### src/rtl/mmstage_ctrl.sv
// Memory-stage data-cache access controller: issues the cache strobes, stalls the pipe while an access is outstanding.
// Optional LL/SC link tracking is built when MMCTRL_LLSC_EN is defined.
module mmstage_ctrl (
    input  logic        CLK,
    input  logic        nRST,
    input  logic        dRENi,
    input  logic        dWENi,
    input  logic [31:0] ALUOut,
    input  logic [31:0] store,
    input  logic        halt,
    input  logic        llop,
    input  logic        scop,
    input  logic        snoop_inv,
    input  logic [31:0] snoop_addr,
    input  logic        ext_stall,
    input  logic        dhit,
    input  logic [31:0] dmemload,
    output logic        dmemREN,
    output logic        dmemWEN,
    output logic [31:0] dmemaddr,
    output logic [31:0] dmemstore,
    output logic [31:0] loaddata,
    output logic        pipe_en,
    output logic        halted,
    output logic [1:0]  o_dbg_state
);

    typedef logic [31:0] word_t;

    typedef enum logic [1:0] {
        S_IDLE = 2'd0,
        S_WAIT = 2'd1,
        S_DONE = 2'd2
    } state_t;

    state_t r_state;
    word_t  r_cap;
    logic   r_halted;

    logic   w_req;
    logic   w_sc_fail;
    logic   w_access;
    logic   w_pipe_en;
    logic   w_done;
    logic   w_wr_sel;
    logic   w_rd_sel;
    word_t  w_result;
    logic   w_unused;

    assign w_req = (dRENi | dWENi) & ~r_halted;

`ifdef MMCTRL_LLSC_EN
    logic        r_link_valid;
    logic [29:0] r_link_addr;
    logic        w_link_hit;
    logic        w_sc_ok;
    logic        w_ll_set;
    logic        w_st_clr;
    logic        w_snp_clr;
    logic [29:0] w_link_addr_nxt;

    assign w_link_hit = r_link_valid & (r_link_addr == ALUOut[31:2]);
    // A failing SC never reaches the cache; once in WAIT the write was already committed.
    assign w_sc_fail  = scop & ~w_link_hit & (r_state == S_IDLE);
    assign w_sc_ok    = (r_state == S_WAIT) | w_link_hit;
    assign w_result   = scop ? {31'd0, w_sc_ok} : dmemload;

    assign w_ll_set        = w_done & llop & dRENi & ~dWENi;
    assign w_st_clr        = w_done & dWENi & w_link_hit;
    assign w_link_addr_nxt = w_ll_set ? ALUOut[31:2] : r_link_addr;
    // Compared against the post-update address so a same-cycle invalidate kills a fresh LL.
    assign w_snp_clr       = snoop_inv & (snoop_addr[31:2] == w_link_addr_nxt);

    always_ff @(posedge CLK or negedge nRST) begin
        if (!nRST) begin
            r_link_valid <= 1'b0;
            r_link_addr  <= 30'd0;
        end else begin
            if (w_snp_clr)
                r_link_valid <= 1'b0;
            else if (w_ll_set)
                r_link_valid <= 1'b1;
            else if (w_st_clr)
                r_link_valid <= 1'b0;
            r_link_addr <= w_link_addr_nxt;
        end
    end

    assign w_unused = ^{ALUOut[1:0], snoop_addr[1:0]};
`else
    assign w_sc_fail = 1'b0;
    assign w_result  = dmemload;
    assign w_unused  = ^{llop, scop, snoop_inv, snoop_addr, ALUOut[1:0]};
`endif

    always_comb begin
        w_access  = 1'b0;
        w_pipe_en = ~ext_stall;
        case (r_state)
            S_IDLE: begin
                w_access = w_req & ~w_sc_fail;
                if (w_access)
                    w_pipe_en = dhit & ~ext_stall;
            end
            S_WAIT: begin
                w_access  = w_req;
                w_pipe_en = dhit & ~ext_stall;
            end
            default: begin
                w_access  = 1'b0;
                w_pipe_en = ~ext_stall;
            end
        endcase
    end

    assign w_done   = w_access & dhit;
    assign w_wr_sel = w_access & dWENi;
    assign w_rd_sel = w_access & dRENi & ~dWENi;

    // Strobes are gated by reset directly so the cache sees the request vanish at once.
    assign dmemWEN     = w_wr_sel & nRST;
    assign dmemREN     = w_rd_sel & nRST;
    assign dmemaddr    = {ALUOut[31:2], 2'b00};
    assign dmemstore   = store;
    assign loaddata    = (r_state == S_DONE) ? r_cap : w_result;
    assign pipe_en     = w_pipe_en;
    assign halted      = r_halted;
    assign o_dbg_state = r_state;

    always_ff @(posedge CLK or negedge nRST) begin
        if (!nRST) begin
            r_state  <= S_IDLE;
            r_cap    <= '0;
            r_halted <= 1'b0;
        end else begin
            if (halt & w_pipe_en)
                r_halted <= 1'b1;
            case (r_state)
                S_IDLE: begin
                    if (w_access) begin
                        if (!dhit) begin
                            r_state <= S_WAIT;
                        end else if (ext_stall) begin
                            r_state <= S_DONE;
                            r_cap   <= w_result;
                        end
                    end
                end
                S_WAIT: begin
                    if (dhit) begin
                        if (ext_stall) begin
                            r_state <= S_DONE;
                            r_cap   <= w_result;
                        end else begin
                            r_state <= S_IDLE;
                        end
                    end
                end
                S_DONE: begin
                    if (!ext_stall)
                        r_state <= S_IDLE;
                end
                default: r_state <= S_IDLE;
            endcase
        end
    end

endmodule

### config.mk
export PLATFORM = ihp-sg13g2
export DESIGN_NAME = mmstage_ctrl
export DESIGN_NICKNAME = d
export VERILOG_FILES = /design/src/rtl/mmstage_ctrl.sv
export SDC_FILE = /design/constraint.sdc
export NUM_CORES = 1
export LEC_CHECK = 0
export ABC_AREA = 1
export ABC_CLOCK_PERIOD_IN_PS = 1800
export CAP_MARGIN = 5
export CELL_PAD_IN_SITES_DETAIL_PLACEMENT = 0
export CELL_PAD_IN_SITES_GLOBAL_PLACEMENT = 1
export CORE_UTILIZATION = 47
export DETAILED_ROUTE_END_ITERATION = 6
export DONT_BUFFER_PORTS = 1
export PLACE_DENSITY = 0.95
export REMOVE_ABC_BUFFERS = 1
export SYNTH_ARGS = -nofsm -noshare
export SYNTH_HDL_FRONTEND = slang
export SYNTH_SLANG_ARGS = --single-unit
### constraint.sdc
create_clock -name CLK -period 1.8 [get_ports CLK]
set_input_delay 0.09 -clock CLK [delete_from_list [all_inputs] [get_ports CLK]]
set_output_delay 0.09 -clock CLK [all_outputs]
set_load 0.05 [all_outputs]
## Yosys cells after proc, flatten, opt, wreduce, memory -nomap -nowiden

Cells that the tools add are included.

| storage, ports and cells | value |
|---|---|
| bits in registers | 35 |
| input bits | 138 |
| output and inout bits | 102 |
| logic and storage cells | 41 |

| cells by class | value |
|---|---|
| equality and inequality tests | 6 |
| mux-type cells | 15 |
| bitwise logic cells | 12 |
| reductions and logical operators | 5 |

Operators by type and width:

| operator | count |
|---|---|
| 2-to-1 mux 32 bit | 4 |
| case mux 32 bit (2 select lines) | 1 |
| 2-to-1 mux 2 bit | 6 |
| AND 1 bit | 8 |
| != test 2 bit, second input constant | 3 |
| case mux 2 bit (3 select lines) | 1 |
| AND reduction 4 bit | 1 |
| != test 3 bit, second input constant | 1 |
| NOT 1 bit | 3 |
| equality test 2 x 1 -> 1 bit, second input constant | 1 |
| equality test 2 bit, second input constant | 1 |
| logical NOT 2 bit | 1 |
| 2-to-1 mux 1 bit | 2 |
| case mux 1 bit (2 select lines) | 1 |
| AND reduction 2 bit | 1 |
| nonzero test 2 bit | 1 |
| OR reduction 2 bit | 1 |
| OR 1 bit | 1 |

## Depth between registers and ports, before layout

Gate-level depths: netlist of run 1.

| logic depth | value |
|---|---|
| depth after elaboration | 6 |
| mapped depth | 8 |
| mapped depth without buffers | 7 |

## Least setup slack after synthesis of run 1

OpenSTA, ideal clock, no wires.

| timing | value |
|---|---|
| kind | register -> output |
| start | register r_state[1] (netlist: o_dbg_state[1]) |
| end | output port dmemREN |
| arrival time | 1.004 ns |
| required time | 1.710 ns |
| setup slack | 0.706 ns |
| stages on the path, launching flop included | 4 |
| path buffers | 0 |
| cells stage by stage | dfrbpq_1 -> nor2_2 -> nand2_1 -> nor3_1 |

| on the way | value |
|---|---|
| cells in the longest elaborated chain, start to end | 6 |
| elaborated cells between the ends (all ways) | 7 |
| classes of those cells | eq/ne (1); mux (1); bitwise (3); reduce/logical (2) |

RTL lines:

| item | RTL line | RTL |
|---|---|---|
| start, declared | 36 | `state_t r_state;` |
| start signal, assigned | 132 | `r_state <= S_IDLE;` |
| start signal, assigned | 142 | `r_state <= S_WAIT;` |
| start signal, assigned | 144 | `r_state <= S_DONE;` |
| equality test 2 x 1 -> 1 bit / logical NOT 2 bit (equally long branches) | 99 | `case (r_state)` |
| OR reduction 2 bit (no line) * | - |  |
| 2-to-1 mux 1 bit * | 99 |  |
| AND 1 bit * (2 in a row) | 118 | `assign w_rd_sel = w_access & dRENi & ~dWENi;` |
| AND 1 bit * | 122 | `assign dmemREN = w_rd_sel & nRST;` |
| end, declared | 18 | `output logic dmemREN,` |

Mark *: on every way between the ends. The rest lies on a longest branch, timed or not.

## Worst setup path after layout of run 1

| timing | value |
|---|---|
| start | register r_state[1] (netlist: o_dbg_state[1]) |
| end | output port loaddata[3] |

| on the way | value |
|---|---|
| cells in the longest elaborated chain, start to end | 2 |

RTL lines:

| item | RTL line | RTL |
|---|---|---|
| equality test 2 bit | 125 | `assign loaddata = (r_state == S_DONE) ? r_cap : w_result;` |
| 2-to-1 mux 32 bit | 125 |  |
| end, declared | 22 | `output logic [31:0] loaddata,` |

Every way passes these cells.

==> flow_summary_export.csv, run 1 <==
group,metric,value,unit
final_layout,final_cell_mix,"62 x nand2_2, 36 x dlygate4sd3_1, 35 x dfrbpq_1",
clock_tree,htree_levels,3,
place,place_area,3680,µm²
hold_path,min_to,"o_dbg_state[1]$_DFFE_PN0P_",
power_and_ir_drop,swShare,0.325,
status,outcome,"completed",
detailed_routing,route.metal4.wl,148,µm
clock_tree,cts_setup_buffers,0,
sta,setup_viol,0,
critical_path,critPathMaxFanout,7,
place,dp_slack,0.426,ns
detailed_routing,first_pass_iters,4,
critical_path,crit_type,"reg -> out",
power_and_ir_drop,p_per_area,722,nW/µm²
power_and_ir_drop,irDropWorstVdd,7630,µV
sta,worstMarginPinSlew,0.436,ns
floorplanning,rows,24,
grt,gr-total-overflow,0,
synth,yosysTopAreaCellShare,0.412,
synth,synth.area.mux_share,0.140,
place,hpwl,9170,µm
power_and_ir_drop,clkPwrFrac,0.116,
hold_path,hold_start,"ext_stall",
critical_path,startpoint,"o_dbg_state[1]$_DFFE_PN0P_",
power_and_ir_drop,internal-power,2.18,mW
floorplanning,core_area,8490,µm²
detailed_routing,wl_per_cell,43.7,µm
hold_path,worstHoldPathCells,3,
sta,skew,0.00320,ns
detailed_routing,metal3_length,5490,µm
critical_path,r2r_start,"o_dbg_state[1]$_DFFE_PN0P_",
sta,timing.final.crit_share,0.886,
clock_tree,path_clk_slew,0.04,ns
detailed_routing,antenna_left,0,
place,routabilityCongestion,0.499,
critical_path,cp-end-kind,"output pin",
clock_tree,cts_tree,"done",
detailed_routing,wl_metal2,5510,µm
hold_path,hp-class,"in -> reg",
synth,seq_area_frac_synth,0.412,
synth,syn_inst,272,
power_and_ir_drop,p_sw,1.05,mW
synth,synth_compound_area_frac,0.00218,
synth,yosys_warnings,1,
floorplanning,die_w,129,µm
sta,drv_fanout,0,
synth,syn_avg_cell_area,15.3,µm²
critical_path,worstPathArrival,1.50,ns
final_layout,fin_area,4470,µm²
synth,synth.ff_latch_count,35,
clock_tree,clock_path_buffers,2,
sta,hold_slack,0.0534,ns
floorplanning,start_util,0.490,
clock_tree,insertion_delay,0.22,ns
synth,synth.distinct_cells,17,
power_and_ir_drop,pwr-share-seq,0.547,
sta,finalHoldViolations,0,
sta,maxSlewHeadroom,0.826,
sta,maxSlewViolCount,0,
power_and_ir_drop,p_total,3.23,mW
floorplanning,dieHeight,129,µm
sta,max_freq,627,MHz
power_and_ir_drop,leakagePower,285,nW
critical_path,r2r_slack,0.40,ns
detailed_routing,drc,0,
place,io_buffers,0,
sta,setup_tns,0,ns
grt,antenna_found_initial,0,
critical_path,r2r_cells,6,
sta,post-route-min-period,1.59,ns
grt,grt_max_degree,36,
synth,yosys.area_share.simple,0.280,
critical_path,required,1.71,ns
synth,netlist_top_cells_area,"dfrbpq_1 41%, nand2_2 16%, mux2_1 14%",
clock_tree,cts.repair.resized,0,
critical_path,timing.rr.end,"r_cap[11]$_DFFE_PN0P_",
floorplanning,boundaryPins,240,
clock_tree,cts_buffers,9,
grt,grt_pass1_wl,15800,µm
grt,grt_pass1_vias,1865,
synth,synth_comb_area_leader,"simple AND/OR/NAND/NOR gates",
final_layout,layout-drive-gt1-share,0.292,
final_layout,final_common_cell,"nand2_2",
clock_tree,cts_sinks,35,
detailed_routing,wirelength,11800,µm
synth,synth_xor_area_frac,0,
sta,rsz0062_at_grt,"false",
clock_tree,holdBufCountCts,35,
synth,synth_top_area_cell,"dfrbpq_1",
flow_run,drv_cap,0,
synth,syn_area,4160,µm²
sta,setup_ws,0.206,ns
final_layout,synthToLayoutAreaGrowth,7.60,%
critical_path,start_kind,"flop",
floorplanning,taps,0,
final_layout,nNetsFinal,406,
grt,grt.total_usage,0.0958,
final_layout,diodes,0,
detailed_routing,via_count,1762,
floorplanning,die-area,16700,µm²
detailed_routing,vias_per_cell,6.50,
clock_tree,root_buffer,"buf_4",
detailed_routing,dr.first_iter.drc_count,85,
power_and_ir_drop,combPwrFrac,0.337,
==> cells by family after synthesis <==
group / Yosys count
AND/OR/NAND/NOR: 119
buffers and inverters: 84
flip-flops: 35
multiplexers: 32
AO/OA/AOI/OAI: 1
other: 1
==> synthesized netlist by cell type <==
master	instances
buf_8	4
nor2_2	1
inv_2	1
buf_2	9
tielo	1
buf_1	64
nand3_1	33
and3_1	1
inv_1	6
a21oi_1	1
nor3_1	3
nand2b_1	1
nand2_2	62
mux2_1	32
nand2_1	14
dfrbpq_1	35
nor2_1	4
==> routing by layer <==
metal / vias up / global-route usage / share of wire
Metal3: 30 / 0.157 / 0.46
Metal5: - / 0.0202 / 0.058
Metal4: 12 / 0.00144 / 0.013
Metal1: 833 / - / -
Metal2: 887 / 0.208 / 0.47
==> power by group through the flow <==
stage / sequential [mW] / clock, mW / combinational, mW
final: 1.76 / 0.375 / 1.09
after global routing: 1.79 / 0.424 / 1.17
after CTS: 1.76 / 0.388 / 1.08
after detailed placement: 1.77 / 0 / 1.03
after global placement: 1.76 / 0 / 1.00
after floorplan: 1.73 / 0 / 0.854
==> state kept, by name, indices dropped and copies added (netlist names) <==
name and flops:
halted 1, o_dbg_state 2, r_cap 32
==> stage by stage <==
| stage | instances | util |
|---|---|---|
| detailed placement | 215 | 0.434 |
| global placement | 215 | 0.434 |
| floorplan | 196 | - |
| global route | 271 | 0.527 |
| finish | 271 | 0.527 |
| CTS | 264 | 0.520 |
==> cell type report <==
class	instances	area, µm²
inverter	7	39.9
multi-input combinational	152	1750
clock inverter	5	27.2
tie	2	14.5
sequential	35	1710
timing repair buffer	61	791
clock buffer	9	131
fill	470	4020
==> worst max path at each step <==
| stage | end |
|---|---|
| floorplan | r_cap[1]$_DFFE_PN0P_ |
| global placement | r_cap[0]$_DFFE_PN0P_ |
| detailed placement | r_cap[17]$_DFFE_PN0P_ |
| CTS | loaddata[3] |
| global route | loaddata[3] |
| finish | loaddata[3] |
==> worst max-delay path, stage by stage, from the launching register on <==
cell,delay [ns]
dfrbpq_1,0.41
nand2_2,0.22
buf_2,0.18
buf_1,0.15
mux2_1,0.31
Note: power is estimated with default switching activity, not from simulation.
==> run 2: changes to the inputs <==
--- a/config.mk
+++ b/config.mk
@@ -6,14 +6,15 @@
 export NUM_CORES = 1
 export LEC_CHECK = 0
 export ABC_AREA = 1
-export ABC_CLOCK_PERIOD_IN_PS = 1800
+export ABC_CLOCK_PERIOD_IN_PS = 1300
 export CAP_MARGIN = 5
 export CELL_PAD_IN_SITES_DETAIL_PLACEMENT = 0
 export CELL_PAD_IN_SITES_GLOBAL_PLACEMENT = 1
-export CORE_UTILIZATION = 47
+export CORE_ASPECT_RATIO = 0.8
+export CORE_UTILIZATION = 39
 export DETAILED_ROUTE_END_ITERATION = 6
 export DONT_BUFFER_PORTS = 1
-export PLACE_DENSITY = 0.95
+export PLACE_DENSITY = 0.87
 export REMOVE_ABC_BUFFERS = 1
 export SYNTH_ARGS = -nofsm -noshare
 export SYNTH_HDL_FRONTEND = slang
==> constraint.sdc (replaced) <==
create_clock -name CLK -period 1.3 [get_ports CLK]
set_input_delay 0.065 -clock CLK [delete_from_list [all_inputs] [get_ports CLK]]
set_output_delay 0.065 -clock CLK [all_outputs]
set_load 0.05 [all_outputs]
==> run 2 against run 1 <==
  * Die area increased by 15%
  * Utilization decreased by 1.8 points
  * First-iteration DRC count decreased by 33%
  * Final area increased by 18%
  * Hold slack got worse by 0.021 ns
  * Clock power increased by 40%
  * Worst setup slack got worse by 0.087 ns
  * Via count increased by 6.4%
  * Global-route usage decreased by 0.29 points
  * Sequential share of layout area decreased by 5.9 points
  * Routed wire length increased by 14%
==> flow_summary_export.csv, run 2 (synthesis gave the netlist of run 1 again) <==
group,metric,value,unit
status,outcome,"completed",
final_layout,largest_register,"r_cap",
power_and_ir_drop,clkPwrFrac,0.106,
critical_path,r2r_cells,7,
clock_tree,cts_tree,"done",
critical_path,r2r_slack,0.16,ns
floorplanning,boundaryPins,240,
sta,maxSlewHeadroom,0.897,
grt,grt_pass1_vias,2010,
grt,grt.total_usage,0.0929,
sta,timing.final.crit_share,0.908,
floorplanning,core_area,10400,µm²
sta,maxSlewViolCount,0,
power_and_ir_drop,combPwrFrac,0.412,
hold_path,worstHoldPathCells,3,
detailed_routing,dr.first_iter.drc_count,57,
critical_path,required,1.24,ns
critical_path,crit_type,"reg -> out",
critical_path,critPathMaxFanout,7,
final_layout,nNetsFinal,448,
sta,post-route-min-period,1.18,ns
sta,skew,0.00411,ns
sta,rsz0062_at_grt,"false",
floorplanning,start_util,0.399,
grt,gr-total-overflow,0,
clock_tree,path_clk_slew,0.04,ns
final_layout,final_cell_mix,"62 x nand2_2, 35 x dfrbpq_1, 35 x dlygate4sd3_1",
clock_tree,clock_path_buffers,2,
power_and_ir_drop,p_sw,1.56,mW
detailed_routing,first_pass_iters,4,
hold_path,hp-class,"in -> reg",
sta,drv_fanout,0,
critical_path,cp-end-kind,"output pin",
floorplanning,taps,0,
final_layout,synthToLayoutAreaGrowth,27.3,%
detailed_routing,wl_per_cell,42.9,µm
sta,setup_viol,0,
clock_tree,cts_buffers,9,
place,routabilityCongestion,0.510,
detailed_routing,via_count,1875,
sta,hold_slack,0.0324,ns
power_and_ir_drop,p_per_area,942,nW/µm²
power_and_ir_drop,internal-power,3.42,mW
detailed_routing,wirelength,13500,µm
critical_path,worstPathArrival,1.12,ns
detailed_routing,vias_per_cell,5.95,
floorplanning,rows,24,
sta,worstMarginPinSlew,0.257,ns
place,placed_cells,256,
power_and_ir_drop,pwr-share-seq,0.482,
power_and_ir_drop,irDropWorstVdd,6680,µV
floorplanning,dieHeight,127,µm
grt,grt_max_degree,36,
floorplanning,die_w,150,µm
grt,antenna_found_initial,0,
clock_tree,insertion_delay,0.23,ns
critical_path,start_kind,"flop",
final_layout,final_common_cell,"nand2_2",
detailed_routing,antenna_left,0,
clock_tree,root_buffer,"buf_4",
clock_tree,cts_sinks,35,
power_and_ir_drop,leakagePower,370,nW
final_layout,final_util,0.508,
final_layout,layout-drive-gt1-share,0.345,
grt,grt_pass1_wl,17700,µm
sta,max_freq,847,MHz
final_layout,stdcell_count,315,
power_and_ir_drop,swShare,0.314,
floorplanning,die-area,19200,µm²
sta,setup_tns,0,ns
flow_run,drv_cap,0,
clock_tree,htree_levels,3,
sta,finalHoldViolations,0,
place,hpwl,10600,µm
place,io_buffers,0,
final_layout,largest_reg_flops,32,
detailed_routing,drc,0,
## run 2: metal layers
layer	track usage	routed length (µm)
Metal2	0.162	5490
Metal3	0.176	6890
Metal4	0	78
Metal5	0.0273	1050
## run 2: worst max-delay path, cell delays in order (launching register included)
cell and delay (ns):
dfrbpq_1 0.25, nand2_2 0.12, buf_1 0.20, mux2_1 0.32
## run 2: final cells by class
| type | count | area [µm²] |
|---|---|---|
| clock buffer | 9 | 131 |
| tie | 2 | 14.5 |
| multi-input combinational | 152 | 1750 |
| clock inverter | 5 | 27.2 |
| inverter | 7 | 39.9 |
| timing repair buffer | 103 | 1600 |
| sequential | 35 | 1710 |
| fill | 587 | 5120 |
| antenna | 2 | 10.9 |
## run 2: through the flow
step	power [mW]	worst slack (ns)	area, µm²
2_1_floorplan	3.58	-0.335	3520
3_3_place_gp	4.30	0.0773	4470
3_5_place_dp	4.36	0.0671	4470
4_1_cts	4.97	0.0312	5190
5_1_grt	5.22	0.00794	5280
6_report	4.98	0.119	5290
## run 2: power groups by stage
stage	clock (mW)	sequential, mW	combinational [mW]
floorplan	0	2.39	1.18
detailed placement	0	2.42	1.95
finish	0.526	2.40	2.05
global placement	0	2.40	1.90
CTS	0.536	2.41	2.02
global route	0.585	2.44	2.19
## run 2: path summary, 6_finish.rpt
| kind | startpoint | endpoint |
|---|---|---|
| min | ext_stall | o_dbg_state[1]$_DFFE_PN0P_ |
| max in group asynchronous | nRST | r_cap[2]$_DFFE_PN0P_ |
| min reg2reg | r_cap[7]$_DFFE_PN0P_ | r_cap[7]$_DFFE_PN0P_ |
| max reg2reg | o_dbg_state[1]$_DFFE_PN0P_ | r_cap[25]$_DFFE_PN0P_ |
| max | o_dbg_state[1]$_DFFE_PN0P_ | loaddata[0] |
| min in group asynchronous | nRST | r_cap[8]$_DFFE_PN0P_ |
## run 2: repair_timing
action / CTS / global route
hold buffers: 35 / 0
setup buffers: 0 / 2
setup endpoints to repair: 0 / 32
hold endpoints to repair: 69 / 0
resized for setup: 0 / 5
==> run 3: changes to the inputs <==
--- a/config.mk
+++ b/config.mk
@@ -14,7 +14,7 @@
 export CORE_UTILIZATION = 39
 export DETAILED_ROUTE_END_ITERATION = 6
 export DONT_BUFFER_PORTS = 1
-export PLACE_DENSITY = 0.87
+export PLACE_DENSITY = 0.83
 export REMOVE_ABC_BUFFERS = 1
 export SYNTH_ARGS = -nofsm -noshare
 export SYNTH_HDL_FRONTEND = slang
==> run 3 against run 2 <==
  * Sequential power about the same
  * Critical endpoint is now loaddata[25]
  * Die area unchanged
  * Critical path depth up 3
  * Via count down 1.9%
  * Register-to-register slack about the same
  * Count of clock-buffer cells in the layout unchanged
  * Cell count down 2.2%
  * First-iteration DRC count down 5.3%
  * Clock power about the same
  * Worst setup slack better by 0.013 ns
  * Highest routed layer unchanged
  * Routed wire length down 4.9%
  * Clock skew down 0.0011 ns
  * Critical path type unchanged
==> flow_summary_export.csv, run 3 (synthesis gave the netlist of run 1 again) <==
group,metric,value,unit
sta,worstMarginPinSlew,0.263,ns
detailed_routing,drc,0,
final_layout,synthToLayoutAreaGrowth,25.8,%
sta,setup_tns,0,ns
grt,gr-total-overflow,0,
critical_path,crit_type,"reg -> out",
hold_path,hp-class,"in -> reg",
grt,antenna_found_initial,0,
clock_tree,path_clk_slew,0.04,ns
power_and_ir_drop,p_total,4.92,mW
floorplanning,boundaryPins,240,
power_and_ir_drop,irDropWorstVdd,12400,µV
place,dp_slack,0.0997,ns
clock_tree,cts_tree,"done",
flow_run,drv_cap,0,
sta,max_freq,856,MHz
sta,skew,0.00300,ns
power_and_ir_drop,p_per_area,941,nW/µm²
critical_path,worstPathArrival,1.10,ns
final_layout,final_cell_mix,"62 x nand2_2, 35 x dlygate4sd3_1, 34 x dfrbpq_1",
critical_path,cp-end-kind,"output pin",
detailed_routing,wirelength,12900,µm
floorplanning,taps,0,
place,place_area,4440,µm²
critical_path,cp_cell_sequence,"inv_1 -> nand2_2 -> buf_1 -> buf_1 -> mux2_1 -> buf_8",
final_layout,diodes,0,
detailed_routing,via_count,1840,
clock_tree,clock_path_buffers,2,
final_layout,layout-drive-gt1-share,0.370,
floorplanning,die_w,150,µm
grt,grt_max_degree,36,
critical_path,start_kind,"flop",
critical_path,cp_common_cell,"buf_1",
clock_tree,insertion_delay,0.23,ns
floorplanning,rows,24,
sta,maxSlewHeadroom,0.895,
final_layout,fin_area,5230,µm²
place,routabilityCongestion,0.492,
clock_tree,htree_levels,3,
final_layout,nNetsFinal,443,
place,hpwl,10100,µm
critical_path,crit_slowest_cell,"mux2_1",
sta,setup_viol,0,
sta,setup_ws,0.132,ns
critical_path,critical-path-top-delay-family,"buffers and inverters",
final_layout,final_common_cell,"nand2_2",
floorplanning,die-area,19200,µm²
detailed_routing,first_pass_iters,4,
floorplanning,core_area,10400,µm²
power_and_ir_drop,leakagePower,374,nW
clock_tree,cts_sinks,35,
detailed_routing,antenna_left,0,
critical_path,critPathMaxFanout,5,
sta,maxSlewViolCount,0,
clock_tree,cts_buffers,9,
sta,rsz0062_at_grt,"false",
final_layout,largest_reg_flops,32,
sta,drv_fanout,0,
final_layout,largest_register,"r_cap",
detailed_routing,vias_per_cell,5.97,
sta,timing.final.crit_share,0.899,
critical_path,slowest_delay,0.21,ns
sta,finalHoldViolations,0,
floorplanning,start_util,0.399,
grt,grt_pass1_vias,2042,
status,outcome,"completed",
detailed_routing,dr.first_iter.drc_count,54,
grt,grt.total_usage,0.0883,
grt,grt_pass1_wl,17100,µm
clock_tree,root_buffer,"buf_4",
critical_path,crit_buf_inv,4,
place,io_buffers,0,
sta,post-route-min-period,1.17,ns
floorplanning,dieHeight,127,µm
detailed_routing,wl_per_cell,41.7,µm
critical_path,required,1.24,ns
[run 3: worst register-to-register path: stages, from the launching register on]
cell and delay (ns):
dfrbpq_2 0.22, inv_2 0.04, and3_1 0.23, nand2_2 0.20, buf_1 0.22, nand2_1 0.07, nand2_1 0.05
[run 3: per-layer routing]
metal | GRT usage | up-vias | routed length (µm)
Metal1 | - | 907 | -
Metal2 | 0.160 | 899 | 5290
Metal3 | 0.166 | 18 | 6630
Metal4 | 0 | 16 | 18
Metal5 | 0.0230 | - | 914
[run 3: final cells by class]
cell class                      instances  area, µm²
Clock buffer                            9        131
Fill cell                             587       5180
Timing Repair Buffer                   98       1540
Tie cell                                2       14.5
Clock inverter                          5       27.2
Inverter                                7       39.9
Multi-Input combinational cell        152       1760
Sequential cell                        35       1720
[run 3: path summary, 6_finish.rpt]
check                                           startpoint                          to  slack, ns  cells past startpoint
worst max-delay path            o_dbg_state[0]$_DFFE_PN0P_                loaddata[25]       0.13                      6
worst min-delay path                             ext_stall  o_dbg_state[1]$_DFFE_PN0P_       0.03                      3
worst max register to register  o_dbg_state[1]$_DFFE_PN0P_        r_cap[2]$_DFFE_PN0P_       0.16                      6
worst min register to register       r_cap[18]$_DFFE_PN0P_       r_cap[18]$_DFFE_PN0P_       0.29                      2
max in group asynchronous                             nRST       r_cap[10]$_DFFE_PN0P_       0.32                      3
min in group asynchronous                             nRST        r_cap[6]$_DFFE_PN0P_       0.39                      1
[run 3: where the power goes]
part           internal, mW  switching [mW]
clock                 0.265           0.260
sequential             2.18           0.215
combinational         0.950            1.05
[run 3: through the flow]
| step | utilization | hold WS (ns) | std cells |
|---|---|---|---|
| 6_report | 0.503 | 0.0308 | 308 |
| 5_1_grt | 0.503 | 0.00724 | 308 |
| 4_1_cts | 0.497 | 0.0183 | 301 |
| 3_5_place_dp | 0.427 | 0.130 | 252 |
| 3_3_place_gp | 0.427 | 0.130 | 252 |
| 2_1_floorplan | - | 0.130 | 196 |
[run 3: repair_timing]
item / 4_1_cts / 5_1_grt
setup buffers: 0 / 2
setup endpoints to repair: 0 / 18
resized for setup: 0 / 6
endpoints found under the hold margin: 69 / 0
hold buffers: 35 / 0
